File: config.mk
export PLATFORM = ihp-sg13g2
export DESIGN_NAME = log_shift_acc_flat
export DESIGN_NICKNAME = d
export VERILOG_FILES = /design/src/rtl/log_shift_acc_if.sv /design/src/rtl/log_shift_acc.sv /design/src/flat_wrapper.sv
export SDC_FILE = /design/constraint.sdc
export NUM_CORES = 1
export LEC_CHECK = 0
export BUFFER_PORTS_ARGS = -buffer_cell sg13g2_buf_2
export CAP_MARGIN = 30
export CORE_ASPECT_RATIO = 1.4
export CORE_MARGIN = 20
export CORE_UTILIZATION = 25
export DETAILED_ROUTE_END_ITERATION = 6
export GPL_ROUTABILITY_DRIVEN = 0
export SETUP_SLACK_MARGIN = 0.15
export SKIP_CTS_REPAIR_TIMING = 1
export SYNTH_ARGS = -nofsm -noshare
export SYNTH_HDL_FRONTEND = slang
export SYNTH_SLANG_ARGS = --single-unit
File: constraint.sdc
create_clock -name clk -period 3.3 [get_ports clk]
set_input_delay 0.165 -clock clk [delete_from_list [all_inputs] [get_ports clk]]
set_output_delay 0.165 -clock clk [all_outputs]
set_load 0.02 [all_outputs]
File: src/rtl/log_shift_acc_if.sv
// rtl/log_shift_acc_if.sv - beat/result handshake bundle for the log-weight shift accumulator
interface log_shift_acc_if #(
    parameter int LANES = 4,
    parameter int ACT_W = 12,
    parameter int EXP_W = 3,
    parameter int ACC_W = 24
);
    logic                         i_valid;
    logic                         o_ready;
    logic                         i_skip;
    logic                         i_first;
    logic                         i_last;
    logic [LANES*(EXP_W+1)-1:0]   i_weight;
    logic [LANES*ACT_W-1:0]       i_activation;
    logic                         o_valid;
    logic                         i_out_ready;
    logic [ACC_W-1:0]             o_sum;
    logic                         o_ovf;

    modport master (
        output i_valid, i_skip, i_first, i_last, i_weight, i_activation, i_out_ready,
        input  o_ready, o_valid, o_sum, o_ovf
    );

    modport slave (
        input  i_valid, i_skip, i_first, i_last, i_weight, i_activation, i_out_ready,
        output o_ready, o_valid, o_sum, o_ovf
    );
endinterface

File: src/rtl/log_shift_acc.sv
// rtl/log_shift_acc.sv - three-stage log-domain (shift) multiply-accumulate with saturating group sum
module log_shift_acc #(
    parameter int LANES = 4,
    parameter int ACT_W = 12,
    parameter int EXP_W = 3,
    parameter int ACC_W = 24
) (
    input  logic            clk,
    input  logic            rst,
    log_shift_acc_if.slave  bus
);
    localparam int PROD_W = ACT_W + (1 << EXP_W) - 1;
    localparam int SUM_W  = PROD_W + $clog2(LANES) + 1;
    localparam int WGT_W  = EXP_W + 1;

    localparam logic signed [ACC_W:0] SAT_MAX = {2'b00, {(ACC_W-1){1'b1}}};
    localparam logic signed [ACC_W:0] SAT_MIN = {2'b11, {(ACC_W-1){1'b0}}};

    logic w_enable;
    logic w_accept;
    logic r_out_valid;

    // A held result with no downstream taker freezes the whole pipeline.
    assign w_enable = !(r_out_valid && !bus.i_out_ready);
    assign w_accept = bus.i_valid && w_enable;

    logic signed [PROD_W-1:0] w_prod [LANES];

    genvar g;
    generate
        for (g = 0; g < LANES; g++) begin : g_lane
            logic [EXP_W-1:0]  w_code;
            logic              w_neg;
            logic [PROD_W-1:0] w_act_ext;
            logic [PROD_W-1:0] w_mag;

            assign w_code    = bus.i_weight[g*WGT_W +: EXP_W];
            assign w_neg     = bus.i_weight[g*WGT_W + EXP_W];
            assign w_act_ext = {{(PROD_W-ACT_W){1'b0}}, bus.i_activation[g*ACT_W +: ACT_W]};
            assign w_mag     = (w_code == '0) ? '0 : (w_act_ext << (w_code - EXP_W'(1)));
            assign w_prod[g] = bus.i_skip ? '0 : (w_neg ? -w_mag : w_mag);
        end
    endgenerate

    logic signed [PROD_W-1:0] r_prod [LANES];
    logic                     r_s1_valid;
    logic                     r_s1_first;
    logic                     r_s1_last;

    always_ff @(posedge clk) begin
        if (rst) begin
            for (int i = 0; i < LANES; i++) begin
                r_prod[i] <= '0;
            end
            r_s1_valid <= 1'b0;
            r_s1_first <= 1'b0;
            r_s1_last  <= 1'b0;
        end else if (w_enable) begin
            r_s1_valid <= w_accept;
            if (w_accept) begin
                for (int i = 0; i < LANES; i++) begin
                    r_prod[i] <= w_prod[i];
                end
                r_s1_first <= bus.i_first;
                r_s1_last  <= bus.i_last;
            end
        end
    end

    logic signed [SUM_W-1:0] w_lane_sum;

    always_comb begin
        w_lane_sum = '0;
        for (int i = 0; i < LANES; i++) begin
            w_lane_sum = w_lane_sum + {{(SUM_W-PROD_W){r_prod[i][PROD_W-1]}}, r_prod[i]};
        end
    end

    logic signed [SUM_W-1:0] r_sum;
    logic                    r_s2_valid;
    logic                    r_s2_first;
    logic                    r_s2_last;

    always_ff @(posedge clk) begin
        if (rst) begin
            r_sum      <= '0;
            r_s2_valid <= 1'b0;
            r_s2_first <= 1'b0;
            r_s2_last  <= 1'b0;
        end else if (w_enable) begin
            r_s2_valid <= r_s1_valid;
            if (r_s1_valid) begin
                r_sum      <= w_lane_sum;
                r_s2_first <= r_s1_first;
                r_s2_last  <= r_s1_last;
            end
        end
    end

    logic signed [ACC_W-1:0] r_acc;
    logic                    r_grp_ovf;
    logic [ACC_W-1:0]        r_out_sum;
    logic                    r_out_ovf;

    logic signed [ACC_W:0]   w_base;
    logic signed [ACC_W:0]   w_add;
    logic signed [ACC_W:0]   w_total;
    logic                    w_sat_hi;
    logic                    w_sat_lo;
    logic [ACC_W-1:0]        w_acc_next;
    logic                    w_ovf_next;

    // One extra bit of headroom so the clamp can see overflow in either direction.
    always_comb begin
        w_base     = r_s2_first ? '0 : {r_acc[ACC_W-1], r_acc};
        w_add      = {{(ACC_W+1-SUM_W){r_sum[SUM_W-1]}}, r_sum};
        w_total    = w_base + w_add;
        w_sat_hi   = (w_total > SAT_MAX);
        w_sat_lo   = (w_total < SAT_MIN);
        w_acc_next = w_sat_hi ? SAT_MAX[ACC_W-1:0] :
                     w_sat_lo ? SAT_MIN[ACC_W-1:0] : w_total[ACC_W-1:0];
        w_ovf_next = w_sat_hi || w_sat_lo || (!r_s2_first && r_grp_ovf);
    end

    always_ff @(posedge clk) begin
        if (rst) begin
            r_acc       <= '0;
            r_grp_ovf   <= 1'b0;
            r_out_sum   <= '0;
            r_out_ovf   <= 1'b0;
            r_out_valid <= 1'b0;
        end else if (w_enable) begin
            r_out_valid <= r_s2_valid && r_s2_last;
            if (r_s2_valid) begin
                r_acc     <= w_acc_next;
                r_grp_ovf <= w_ovf_next;
                if (r_s2_last) begin
                    r_out_sum <= w_acc_next;
                    r_out_ovf <= w_ovf_next;
                end
            end
        end
    end

    assign bus.o_ready = w_enable;
    assign bus.o_valid = r_out_valid;
    assign bus.o_sum   = r_out_sum;
    assign bus.o_ovf   = r_out_ovf;
endmodule

File: src/flat_wrapper.sv
// flat-port wrapper written by rule: the top's interface ports become plain ports
module log_shift_acc_flat 
#(
    parameter int LANES = 4,
    parameter int ACT_W = 12,
    parameter int EXP_W = 3,
    parameter int ACC_W = 24
)
  (clk, rst, bus_i_valid, bus_i_skip, bus_i_first, bus_i_last, bus_i_weight, bus_i_activation, bus_i_out_ready, bus_o_ready, bus_o_valid, bus_o_sum, bus_o_ovf);
  log_shift_acc_if #(.LANES(LANES), .ACT_W(ACT_W), .EXP_W(EXP_W), .ACC_W(ACC_W)) bus_i ();
  input  logic clk;
  input  logic rst;
  input wire logic [$bits(bus_i.i_valid)-1:0] bus_i_valid;
  input wire logic [$bits(bus_i.i_skip)-1:0] bus_i_skip;
  input wire logic [$bits(bus_i.i_first)-1:0] bus_i_first;
  input wire logic [$bits(bus_i.i_last)-1:0] bus_i_last;
  input wire logic [$bits(bus_i.i_weight)-1:0] bus_i_weight;
  input wire logic [$bits(bus_i.i_activation)-1:0] bus_i_activation;
  input wire logic [$bits(bus_i.i_out_ready)-1:0] bus_i_out_ready;
  output wire logic [$bits(bus_i.o_ready)-1:0] bus_o_ready;
  output wire logic [$bits(bus_i.o_valid)-1:0] bus_o_valid;
  output wire logic [$bits(bus_i.o_sum)-1:0] bus_o_sum;
  output wire logic [$bits(bus_i.o_ovf)-1:0] bus_o_ovf;
  assign bus_i.i_valid = bus_i_valid;
  assign bus_i.i_skip = bus_i_skip;
  assign bus_i.i_first = bus_i_first;
  assign bus_i.i_last = bus_i_last;
  assign bus_i.i_weight = bus_i_weight;
  assign bus_i.i_activation = bus_i_activation;
  assign bus_i.i_out_ready = bus_i_out_ready;
  assign bus_o_ready = bus_i.o_ready;
  assign bus_o_valid = bus_i.o_valid;
  assign bus_o_sum = bus_i.o_sum;
  assign bus_o_ovf = bus_i.o_ovf;
  log_shift_acc #(.LANES(LANES), .ACT_W(ACT_W), .EXP_W(EXP_W), .ACC_W(ACC_W)) u_core (.clk(clk), .rst(rst), .bus(bus_i));
endmodule
==> results of run 1 <==
==> cell usage in the layout, fill, tap and decap left out, types with 46 or more instances in the layout <==
cell      Yosys  final
a221oi_1     47     47
inv_1        86     92
a22oi_1      68     68
tiehi         1    154
dfrbpq_1    154    143
o21ai_1     273    273
buf_2        20    118
nor2_1      230    190
nor2_2        6     46
buf_16        4     52
a21oi_1     151    143
buf_1       229    196
xnor2_1     146    146
a21o_1       72     72
xor2_1       49     49
and2_1       53     51
nand3_1      53     53
nand2_1     185    184
nor3_1       83     80
==> power breakdown <==
part / internal, mW / switching, mW
Sequential: 2.64 / 0.0840
Combinational: 0.451 / 0.617
Clock: 2.15 / 0.795
Total: 5.25 / 1.50
==> registers in the layout (all words and copies together) (netlist names) <==
register	cells
u_core.r_s1_last	1
u_core.r_prod	76
u_core.r_s2_valid	1
u_core.r_sum	21
u_core.bus.o_sum	24
u_core.r_s1_first	1
u_core.bus.o_ovf	1
u_core.r_s1_valid	1
u_core.r_grp_ovf	1
u_core.r_s2_last	1
u_core.r_acc	24
u_core.bus.o_valid	1
u_core.r_s2_first	1
==> worst min path at each step <==
stage | startpoint | slack, ns | end | cells after the start
2_1_floorplan | u_core.r_s1_last | 0.27 | u_core.r_s2_last | 2
3_3_place_gp | u_core.r_grp_ovf | 0.29 | u_core.r_grp_ovf | 2
3_5_place_dp | u_core.r_s1_last | 0.30 | u_core.r_s2_last | 2
4_1_cts | rst | -0.02 | u_core.r_s2_valid | 2
5_1_grt | bus_i_last | 0.009 | u_core.r_s1_last | 3
6_report | bus_i_last | 0.05 | u_core.r_s1_last | 3
==> cell type report <==
type                       count  area, sq um  share of cell area (%)
clock buffer                  49         2220                    6.86
sequential                   154         7560                    23.4
tie                          154         1120                    3.45
inverter                      87          475                    1.47
timing repair buffer         326         2830                    8.73
multi-input combinational   1708        18100                    56.0
clock inverter                 6         32.7                   0.101
==> layer usage <==
| layer | track usage, % | wire length (um) |
|---|---|---|
| Metal2 | 14.1 | 32900 |
| Metal3 | 8.05 | 25400 |
| Metal4 | 0.0969 | 3040 |
| Metal5 | 0 | 0 |
==> worst max-delay path, stage by stage, from the launching register on <==
cell and delay (ns):
dfrbpq_2 0.21, and2_2 0.16, a221oi_1 0.08, buf_2 0.11, or4_1 0.25, a221oi_1 0.21
a221oi_1 0.17, mux2_2 0.18, nand3b_1 0.14, a221oi_1 0.24, nor4_1 0.11, nand2b_1 0.10
a21o_1 0.12, a221oi_1 0.22, nand3_1 0.15, buf_1 0.12, buf_1 0.08, and4_2 0.11
nor4_2 0.10, and4_1 0.18, nor3_2 0.04
==> stage by stage <==
stage / total power, mW / util [%]
after detailed placement: 3.78 / 25.8
after floorplan: 3.57 / -
after global placement: 3.77 / 25.8
final: 6.75 / 28.6
after global routing: 7.00 / 28.6
after CTS: 6.75 / 27.8
==> logic make-up after synthesis <==
group                     Yosys count  synth area share [%]
AOI/OAI and AO/OA                 619                  22.1
xor gates and xnor gates          195                  9.92
buffers and inverters             371                  10.9
DFF                               154                  26.4
muxes                              60                  5.50
other                               1                0.0254
and+or+nand+nor                   834                  25.2
==> flow_summary_export.csv, run 1 <==
group,metric,value,unit
outcome,status,"finished with violations",
outcome,violations,"max-fanout violations",
grt,grt_pass1_wl,93.8,mm
timing,drv_fanout,1,
cells_and_area,drive_above_1_share,11.4,%
die,rows,105,
synthesis,synthTopCellsByArea,"dfrbpq_1 (26%), o21ai_1 (8.7%), xnor2_1 (7.4%)",
clock_network,clk_root_buffer_cell,"buf_16",
timing,slew_viol_final,0,
place,pre_cts_ws,-0.000488,ns
timing,tightest_slew,0.662,ns
clock_network,clock-sinks,154,
clock_network,cts_buffers,49,
timing,finalWorstPathRequiredPeriod,3.20,ns
worst_setup_path,reg2reg_depth,20,
worst_setup_path,worstSetupEndpointType,"register",
synthesis,yosys.area.top_type,"dfrbpq_1",
cells_and_area,diodes,0,
grt,grt_max_degree,17,
cells_and_area,syn2layout_area_growth,13.4,%
place,dpl.hpwl,49.1,mm
cells_and_area,design_area,0.0324,sq mm
timing,setup_violations,0,
clock_network,clk_path_buf_depth,3,
routing,wl_per_cell,24.7,um
clock_network,cts_tree,"built",
synthesis,yosysMostFrequentCell,"o21ai_1",
timing,rsz0062_at_grt,"yes",
routing,via_per_inst,6.18,
die,start_util,25.2,%
timing,max_slew_margin,73.6,%
synthesis,synth_area,0.0285,sq mm
clock_network,htreeDepth,5,
die,io_pins,98,
place,place_inst,2377,
die,die_y,440,um
run,maxCapViolCount,0,
synthesis,synth_warnings,1,
worst_setup_path,cp-start-kind,"register",
worst_setup_path,reg2reg_to,"u_core.r_sum[17]",
grt,grt_pass1_vias,14600,
worst_setup_path,reg2reg_from,"u_core.r_prod[0][0]",
timing,hold_ws,0.0511,ns
cells_and_area,final_cells,2484,
grt,antenna_found_initial,0,
timing,hold_viol,0,
timing,setup-tns-final,0,ns
pwr,p_leak,5180,nW
worst_setup_path,critPathKind,"register to register",
worst_setup_path,crit_fanout,7,
die,die_area,0.143,sq mm
grt,grt_use_total,5.40,%
synthesis,synth-main-ff-cell,"dfrbpq_1",
worst_setup_path,arrival,3.38,ns
place,io_buffers,97,
cells_and_area,fillers,7807,
worst_hold_path,min_path_type,"primary input to register",
synthesis,synth_top_area_share,26.4,%
place,place_area,0.0292,sq mm
grt,grt.overflow.total,0,
routing,dr.pass1.iters,4,
synthesis,netlist_instances,2234,
cells_and_area,final_net_count,2551,
routing,drcViolationCount,0,
pwr,ir_drop,15200,uV
die,tap_cells,0,
timing,finalCritPeriodShare,96.8,%
synthesis,synth_area_per_cell,12.8,sq um
pwr,p_per_area,208,mW/mm^2
routing,drtAntennaViolNets,0,
timing,skew,0.00610,ns
routing,via_count,15300,
die,coreArea,0.113,sq mm
worst_setup_path,r2r_slack,0.10,ns
routing,drtIter0Drc,789,
synthesis,synth-seq-cells,154,
synthesis,synth_cell_types,46,
worst_setup_path,worstSetupStartpoint,"u_core.r_prod[0][0]",
worst_setup_path,crit_path_end,"u_core.r_sum[17]",
synthesis,synthTopCellsByCount,"o21ai_1 (273), nor2_1 (230), buf_1 (229)",
timing,worst_slack,0.104,ns
worst_setup_path,cp_data_required_time,3.48,ns
clock_network,clk_latency,0.30,ns
clock_network,clk_pin_slew,0.02,ns
synthesis,yosysSeqAreaShare,26.4,%
routing,wirelength,61.3,mm
timing,fmax,313,MHz
die,die_w,326,um
No activity file was read; power rests on OpenSTA's default activity.
==> run 2: changes to the inputs <==
--- a/config.mk
+++ b/config.mk
@@ -7,11 +7,13 @@
 export LEC_CHECK = 0
 export BUFFER_PORTS_ARGS = -buffer_cell sg13g2_buf_2
 export CAP_MARGIN = 30
-export CORE_ASPECT_RATIO = 1.4
+export CELL_PAD_IN_SITES_DETAIL_PLACEMENT = 0
+export CELL_PAD_IN_SITES_GLOBAL_PLACEMENT = 1
 export CORE_MARGIN = 20
 export CORE_UTILIZATION = 25
 export DETAILED_ROUTE_END_ITERATION = 6
 export GPL_ROUTABILITY_DRIVEN = 0
+export PLACE_DENSITY_LB_ADDON = 0.1
 export SETUP_SLACK_MARGIN = 0.15
 export SKIP_CTS_REPAIR_TIMING = 1
 export SYNTH_ARGS = -nofsm -noshare
==> run 2 against run 1 <==
Compared with the run above:
- the flow still finishes with violations (max-fanout violations)
- non-clock buffer count is 30 higher
- hold slack gained 0.045 ns
- via count decreased by 0.81%
- clock power barely moved
- clock-buffer cell count did not move
- sequential power barely moved
- maximum frequency down 1.2%
- design area rose by 0.73%
- register-to-register slack worse by 0.04 ns
- sequential share of layout area down 0.19 points
- routed wire length grew 14%
- sequential cell count is the same
==> flow_summary_export.csv, run 2 (same netlist as run 1, synthesis figures left out) <==
group,metric,value,unit
worst_setup_path,worstSetupStartpoint,"u_core.r_prod[0][0]",
worst_setup_path,arrival,3.40,ns
worst_setup_path,reg2reg_from,"u_core.r_prod[0][0]",
routing,drtAntennaViolNets,0,
grt,grt_use_metal2,15.0,%
cells_and_area,syn2layout_area_growth,14.3,%
routing,via_per_inst,6.05,
clock_network,clk_pin_slew,0.02,ns
grt,metal3_usage,10.8,%
timing,skew,0.0116,ns
die,coreArea,0.112,sq mm
timing,slew_viol_final,0,
cells_and_area,seq_area,0.00756,sq mm
routing,dr.pass1.iters,4,
cells_and_area,final_net_count,2581,
worst_setup_path,crit_path_end,"u_core.r_sum[21]",
timing,hold_ws,0.0961,ns
routing,via_count,15200,
worst_setup_path,crit_fanout,5,
worst_hold_path,min_path_type,"primary input to register",
clock_network,htreeDepth,5,
clock_network,cts_buffers,49,
clock_network,cts_tree,"built",
grt,grt.overflow.total,0,
die,rows,88,
clock_network,clk_latency,0.31,ns
routing,wl_per_cell,27.7,um
worst_setup_path,critPathKind,"register to register",
timing,finalWorstPathRequiredPeriod,3.24,ns
timing,hold_viol,0,
timing,rsz0062_at_grt,"yes",
worst_setup_path,r2r_slack,0.06,ns
grt,metal4_usage,0,%
grt,grt_pass1_vias,15600,
routing,wirelength,69.7,mm
place,pre_cts_ws,-0.0382,ns
cells_and_area,diodes,0,
timing,tightest_slew,0.686,ns
place,dpl.hpwl,57.4,mm
die,die_w,378,um
grt,grt-busiest-layer,"Metal2",
grt,grt_use_total,6.34,%
cells_and_area,multi_input_area,0.0182,sq mm
die,io_pins,98,
outcome,violations,"max-fanout violations",
timing,drv_fanout,1,
cells_and_area,fillers,7812,
timing,setup_violations,0,
clock_network,clock-sinks,154,
routing,drtIter0Drc,683,
pwr,ir_drop,5490,uV
cells_and_area,largest_reg_flops,76,
run,maxCapViolCount,0,
pwr,p_leak,5100,nW
grt,grt_max_degree,17,
die,die_area,0.143,sq mm
clock_network,clk_root_buffer_cell,"buf_16",
die,tap_cells,0,
routing,drcViolationCount,0,
worst_setup_path,cp_data_required_time,3.47,ns
clock_network,clk_path_buf_depth,3,
pwr,p_per_area,209,mW/mm^2
place,io_buffers,97,
timing,max_slew_margin,72.6,%
worst_setup_path,worstSetupEndpointType,"register",
worst_setup_path,reg2reg_to,"u_core.r_sum[21]",
timing,worst_slack,0.0642,ns
cells_and_area,drive_above_1_share,12.1,%
die,die_y,378,um
cells_and_area,final_common_cell,"o21ai_1",
timing,fmax,309,MHz
grt,grt_pass1_wl,106,mm
grt,antenna_found_initial,0,
die,start_util,25.4,%
pwr,power,6.81,mW
worst_setup_path,reg2reg_depth,22,
cells_and_area,final_cell_mix,"o21ai_1 (273), buf_1 (215), nor2_1 (182), nand2_1 (181), tiehi (154)",
worst_setup_path,cp-start-kind,"register",
outcome,status,"finished with violations",
timing,finalCritPeriodShare,98.1,%
cells_and_area,largest-register,"u_core.r_prod",
-- run 2: cell count changes in the layout (fill, tap and decap cells not counted), sizes merged --
cell / before / now
dlygate4sd3: 2 / 3
buf: 373 / 402
-- run 2: per-layer routing --
metal	wire length, um	vias up
Metal1	-	8161
Metal2	36900	6898
Metal3	32100	162
Metal4	726	0
Metal5	0	-
-- run 2: worst max-delay path, stage by stage, from the launching register on --
cell and delay (ns):
dfrbpq_2 0.19, a22oi_1 0.14, o21ai_1 0.20, a221oi_1 0.12, buf_2 0.12, buf_1 0.08
or2_1 0.11, o21ai_1 0.26, a221oi_1 0.18, a21oi_1 0.12, a221oi_1 0.11, or3_1 0.16
buf_1 0.08, buf_1 0.07, nor4_2 0.14, or3_1 0.16, a21o_1 0.15, nand4_1 0.17
buf_2 0.16, a21oi_2 0.10, nor3_2 0.05, a21o_1 0.12, a221oi_1 0.13
-- run 2: how the worst min path moves through the flow --
| stage | slack, ns | end | depth (start not counted) | startpoint |
|---|---|---|---|---|
| CTS | -0.08 | u_core.r_s1_last | 2 | rst |
| floorplan | 0.27 | u_core.r_s2_last | 2 | u_core.r_s1_last |
| finish | 0.1 | u_core.r_prod[3][1] | 3 | bus_i_weight[14] |
| global route | 0.02 | u_core.r_s1_first | 3 | bus_i_first |
| global placement | 0.29 | u_core.r_prod[0][11] | 2 | u_core.r_prod[0][11] |
| detailed placement | 0.29 | u_core.r_prod[0][11] | 2 | u_core.r_prod[0][11] |
-- run 2: metrics by stage --
| step | instance area [sq um] | utilization (%) | instances | TNS, ns |
|---|---|---|---|---|
| after detailed placement | 29400 | 26.2 | 2394 | -0.0639 |
| after floorplan | 29700 | - | 2387 | 0 |
| after global routing | 32600 | 29.1 | 2514 | -0.627 |
| after global placement | 29400 | 26.2 | 2394 | 0 |
| after CTS | 31600 | 28.2 | 2449 | -0.154 |
| final | 32600 | 29.1 | 2514 | 0 |
-- run 2: power breakdown --
part	internal, mW	switching, mW
Sequential	2.64	0.0860
Combinational	0.461	0.647
Clock	2.15	0.813
Total	5.26	1.55
-- run 2: cell type report --
cell class	count	area share, %
repair buffers	356	9.24
clock inverters	6	0.100
tie cells	154	3.43
multi-input cells	1708	55.8
inverters	87	1.46
clock buffers	49	6.81
flip-flops and latches	154	23.2
==> run 3: changes to the inputs <==
==> constraint.sdc (replaced) <==
create_clock -name clk -period 3.2 [get_ports clk]
set_input_delay 0.16 -clock clk [delete_from_list [all_inputs] [get_ports clk]]
set_output_delay 0.16 -clock clk [all_outputs]
set_load 0.02 [all_outputs]
==> run 3 against run 2 <==
Compared with the run above:
- the run still ends with max-fanout violations unresolved
- power rose by 3.5%
- routed wire length rose by 1.4%
- first-iteration DRC count fell by 7.8%
- critical endpoint is now u_core.r_sum[17]
- clock skew fell by 0.0033 ns
- clock-buffer cell count rose by 1
- combinational power rose by 5%
- register-to-register slack got worse by 0.06 ns
- sequential power rose by 3%
- global-route usage rose by 0.057 points
==> flow_summary_export.csv, run 3 (same netlist as run 1, synthesis figures left out) <==
group,metric,value,unit
pwr,power,7.05,mW
place,place_area,0.0298,sq mm
outcome,violations,"max-fanout violations",
worst_hold_path,min_path_type,"primary input to register",
worst_setup_path,cp-start-kind,"register",
worst_setup_path,cp.depth,19,
run,maxCapViolCount,0,
worst_setup_path,critPathTopFamily,"compound AO/OA/AOI/OAI gates",
timing,skew,0.00827,ns
clock_network,clock-sinks,154,
die,die_area,0.143,sq mm
cells_and_area,diodes,0,
die,io_pins,98,
clock_network,cts_tree,"built",
worst_setup_path,worstSetupEndpointType,"register",
clock_network,clk_path_buf_depth,3,
timing,slew_viol_final,0,
timing,setup-tns-final,0,ns
worst_setup_path,reg2reg_to,"u_core.r_sum[17]",
place,pre_cts_ws,-0.0485,ns
cells_and_area,largest_reg_flops,76,
die,die_w,378,um
routing,dr.pass1.iters,4,
grt,antenna_found_initial,1,
die,die_y,378,um
worst_setup_path,worstSetupStartpoint,"u_core.r_prod[0][1]",
clock_network,htreeDepth,5,
worst_setup_path,crit_fanout,5,
place,dpl.hpwl,58.3,mm
clock_network,cts_buffers,49,
die,tap_cells,0,
worst_setup_path,reg2reg_depth,19,
worst_setup_path,crit_path_end,"u_core.r_sum[17]",
routing,via_per_inst,6.02,
cells_and_area,final_net_count,2615,
timing,finalWorstPathRequiredPeriod,3.19,ns
worst_setup_path,r2r_slack,0.006,ns
timing,hold_viol,0,
timing,tightest_slew,0.651,ns
grt,grt_max_degree,17,
cells_and_area,final_cells,2549,
routing,drcViolationCount,0,
die,coreArea,0.112,sq mm
cells_and_area,final_common_cell,"o21ai_1",
routing,drtIter0Drc,630,
routing,wirelength,70.7,mm
cells_and_area,final_core_util,29.4,%
grt,grt_use_total,6.40,%
routing,via_count,15300,
cells_and_area,final_cell_mix,"o21ai_1 (273), buf_1 (240), nor2_1 (187), nand2_1 (182), tiehi (154)",
worst_setup_path,slowest_stage,"o21ai_1",
timing,drv_fanout,1,
worst_setup_path,critPathMaxStageDelay,0.23,ns
timing,rsz0062_at_grt,"yes",
clock_network,clk_latency,0.31,ns
clock_network,clk_pin_slew,0.02,ns
cells_and_area,design_area,0.0330,sq mm
timing,finalCritPeriodShare,99.8,%
timing,max_slew_margin,74.0,%
cells_and_area,largest-register,"u_core.r_prod",
pwr,p_per_area,213,mW/mm^2
cells_and_area,syn2layout_area_growth,15.7,%
timing,setup_violations,0,
cells_and_area,drive_above_1_share,12.0,%
worst_setup_path,cp_data_required_time,3.39,ns
routing,wl_per_cell,27.7,um
timing,fmax,313,MHz
place,io_buffers,97,
worst_setup_path,critPathKind,"register to register",
grt,grt_pass1_wl,107,mm
timing,worst_slack,0.00607,ns
worst_setup_path,path_buf_inv,2,
die,rows,88,
pwr,ir_drop,6190,uV
worst_setup_path,reg2reg_from,"u_core.r_prod[0][1]",
pwr,p_leak,5070,nW
outcome,status,"finished with violations",
clock_network,clk_root_buffer_cell,"buf_16",
grt,grt.overflow.total,0,
die,start_util,25.4,%
place,place_inst,2437,
routing,drtAntennaViolNets,0,
grt,grt_pass1_vias,15800,
worst_setup_path,arrival,3.38,ns
worst_setup_path,path_cells,"a22oi_1 > o21ai_1 > a221oi_1 > buf_2 > buf_1 > or2_1 > o21ai_1 > a221oi_1 > a21o_1 > o21ai_1 > a22oi_1 > or3_1 > a21o_1 > a221oi_1 > nand3_1 > and4_2 > nor4_2 > and4_1 > nor3_2",
timing,hold_ws,0.0960,ns
==> run 3: area by class of cell <==
class,instances,area (sq um)
Clock buffer,50,2230
Clock inverter,6,32.7
Fill cell,7822,79200
Inverter,87,475
Multi-Input combinational cell,1708,18200
Sequential cell,154,7550
Tie cell,154,1120
Timing Repair Buffer,390,3430
==> run 3: worst min path at each step <==
stage | slack, ns | from | cells past startpoint | endpoint
2_1_floorplan | 0.27 | bus_i_first | 2 | u_core.r_s1_first
3_3_place_gp | 0.28 | u_core.r_prod[3][16] | 2 | u_core.r_prod[3][16]
3_5_place_dp | 0.30 | u_core.r_prod[3][16] | 2 | u_core.r_prod[3][16]
4_1_cts | -0.05 | bus_i_last | 3 | u_core.r_s1_last
5_1_grt | 0.04 | bus_i_out_ready | 4 | u_core.r_s2_valid
6_report | 0.1 | bus_i_out_ready | 4 | u_core.r_s2_valid
==> run 3: per-layer routing <==
layer	GRT usage (%)	share of wire, %	vias up	routed length (um)
Metal5	0	0.0028	-	2
Metal4	0	1.4	2	995
Metal3	10.8	46	172	32500
Metal2	15.2	53	6946	37200
Metal1	-	-	8217	-
==> run 3: worst min-delay path: stages <==
cell,delay [ns]
buf_2,0.05
nor2b_1,0.06
nand2_1,0.05
a21oi_1,0.05
==> run 3: report_power, final <==
| group | internal (mW) | switching, mW |
|---|---|---|
| combinational | 0.489 | 0.674 |
| clock | 2.23 | 0.842 |
| sequential | 2.72 | 0.0878 |
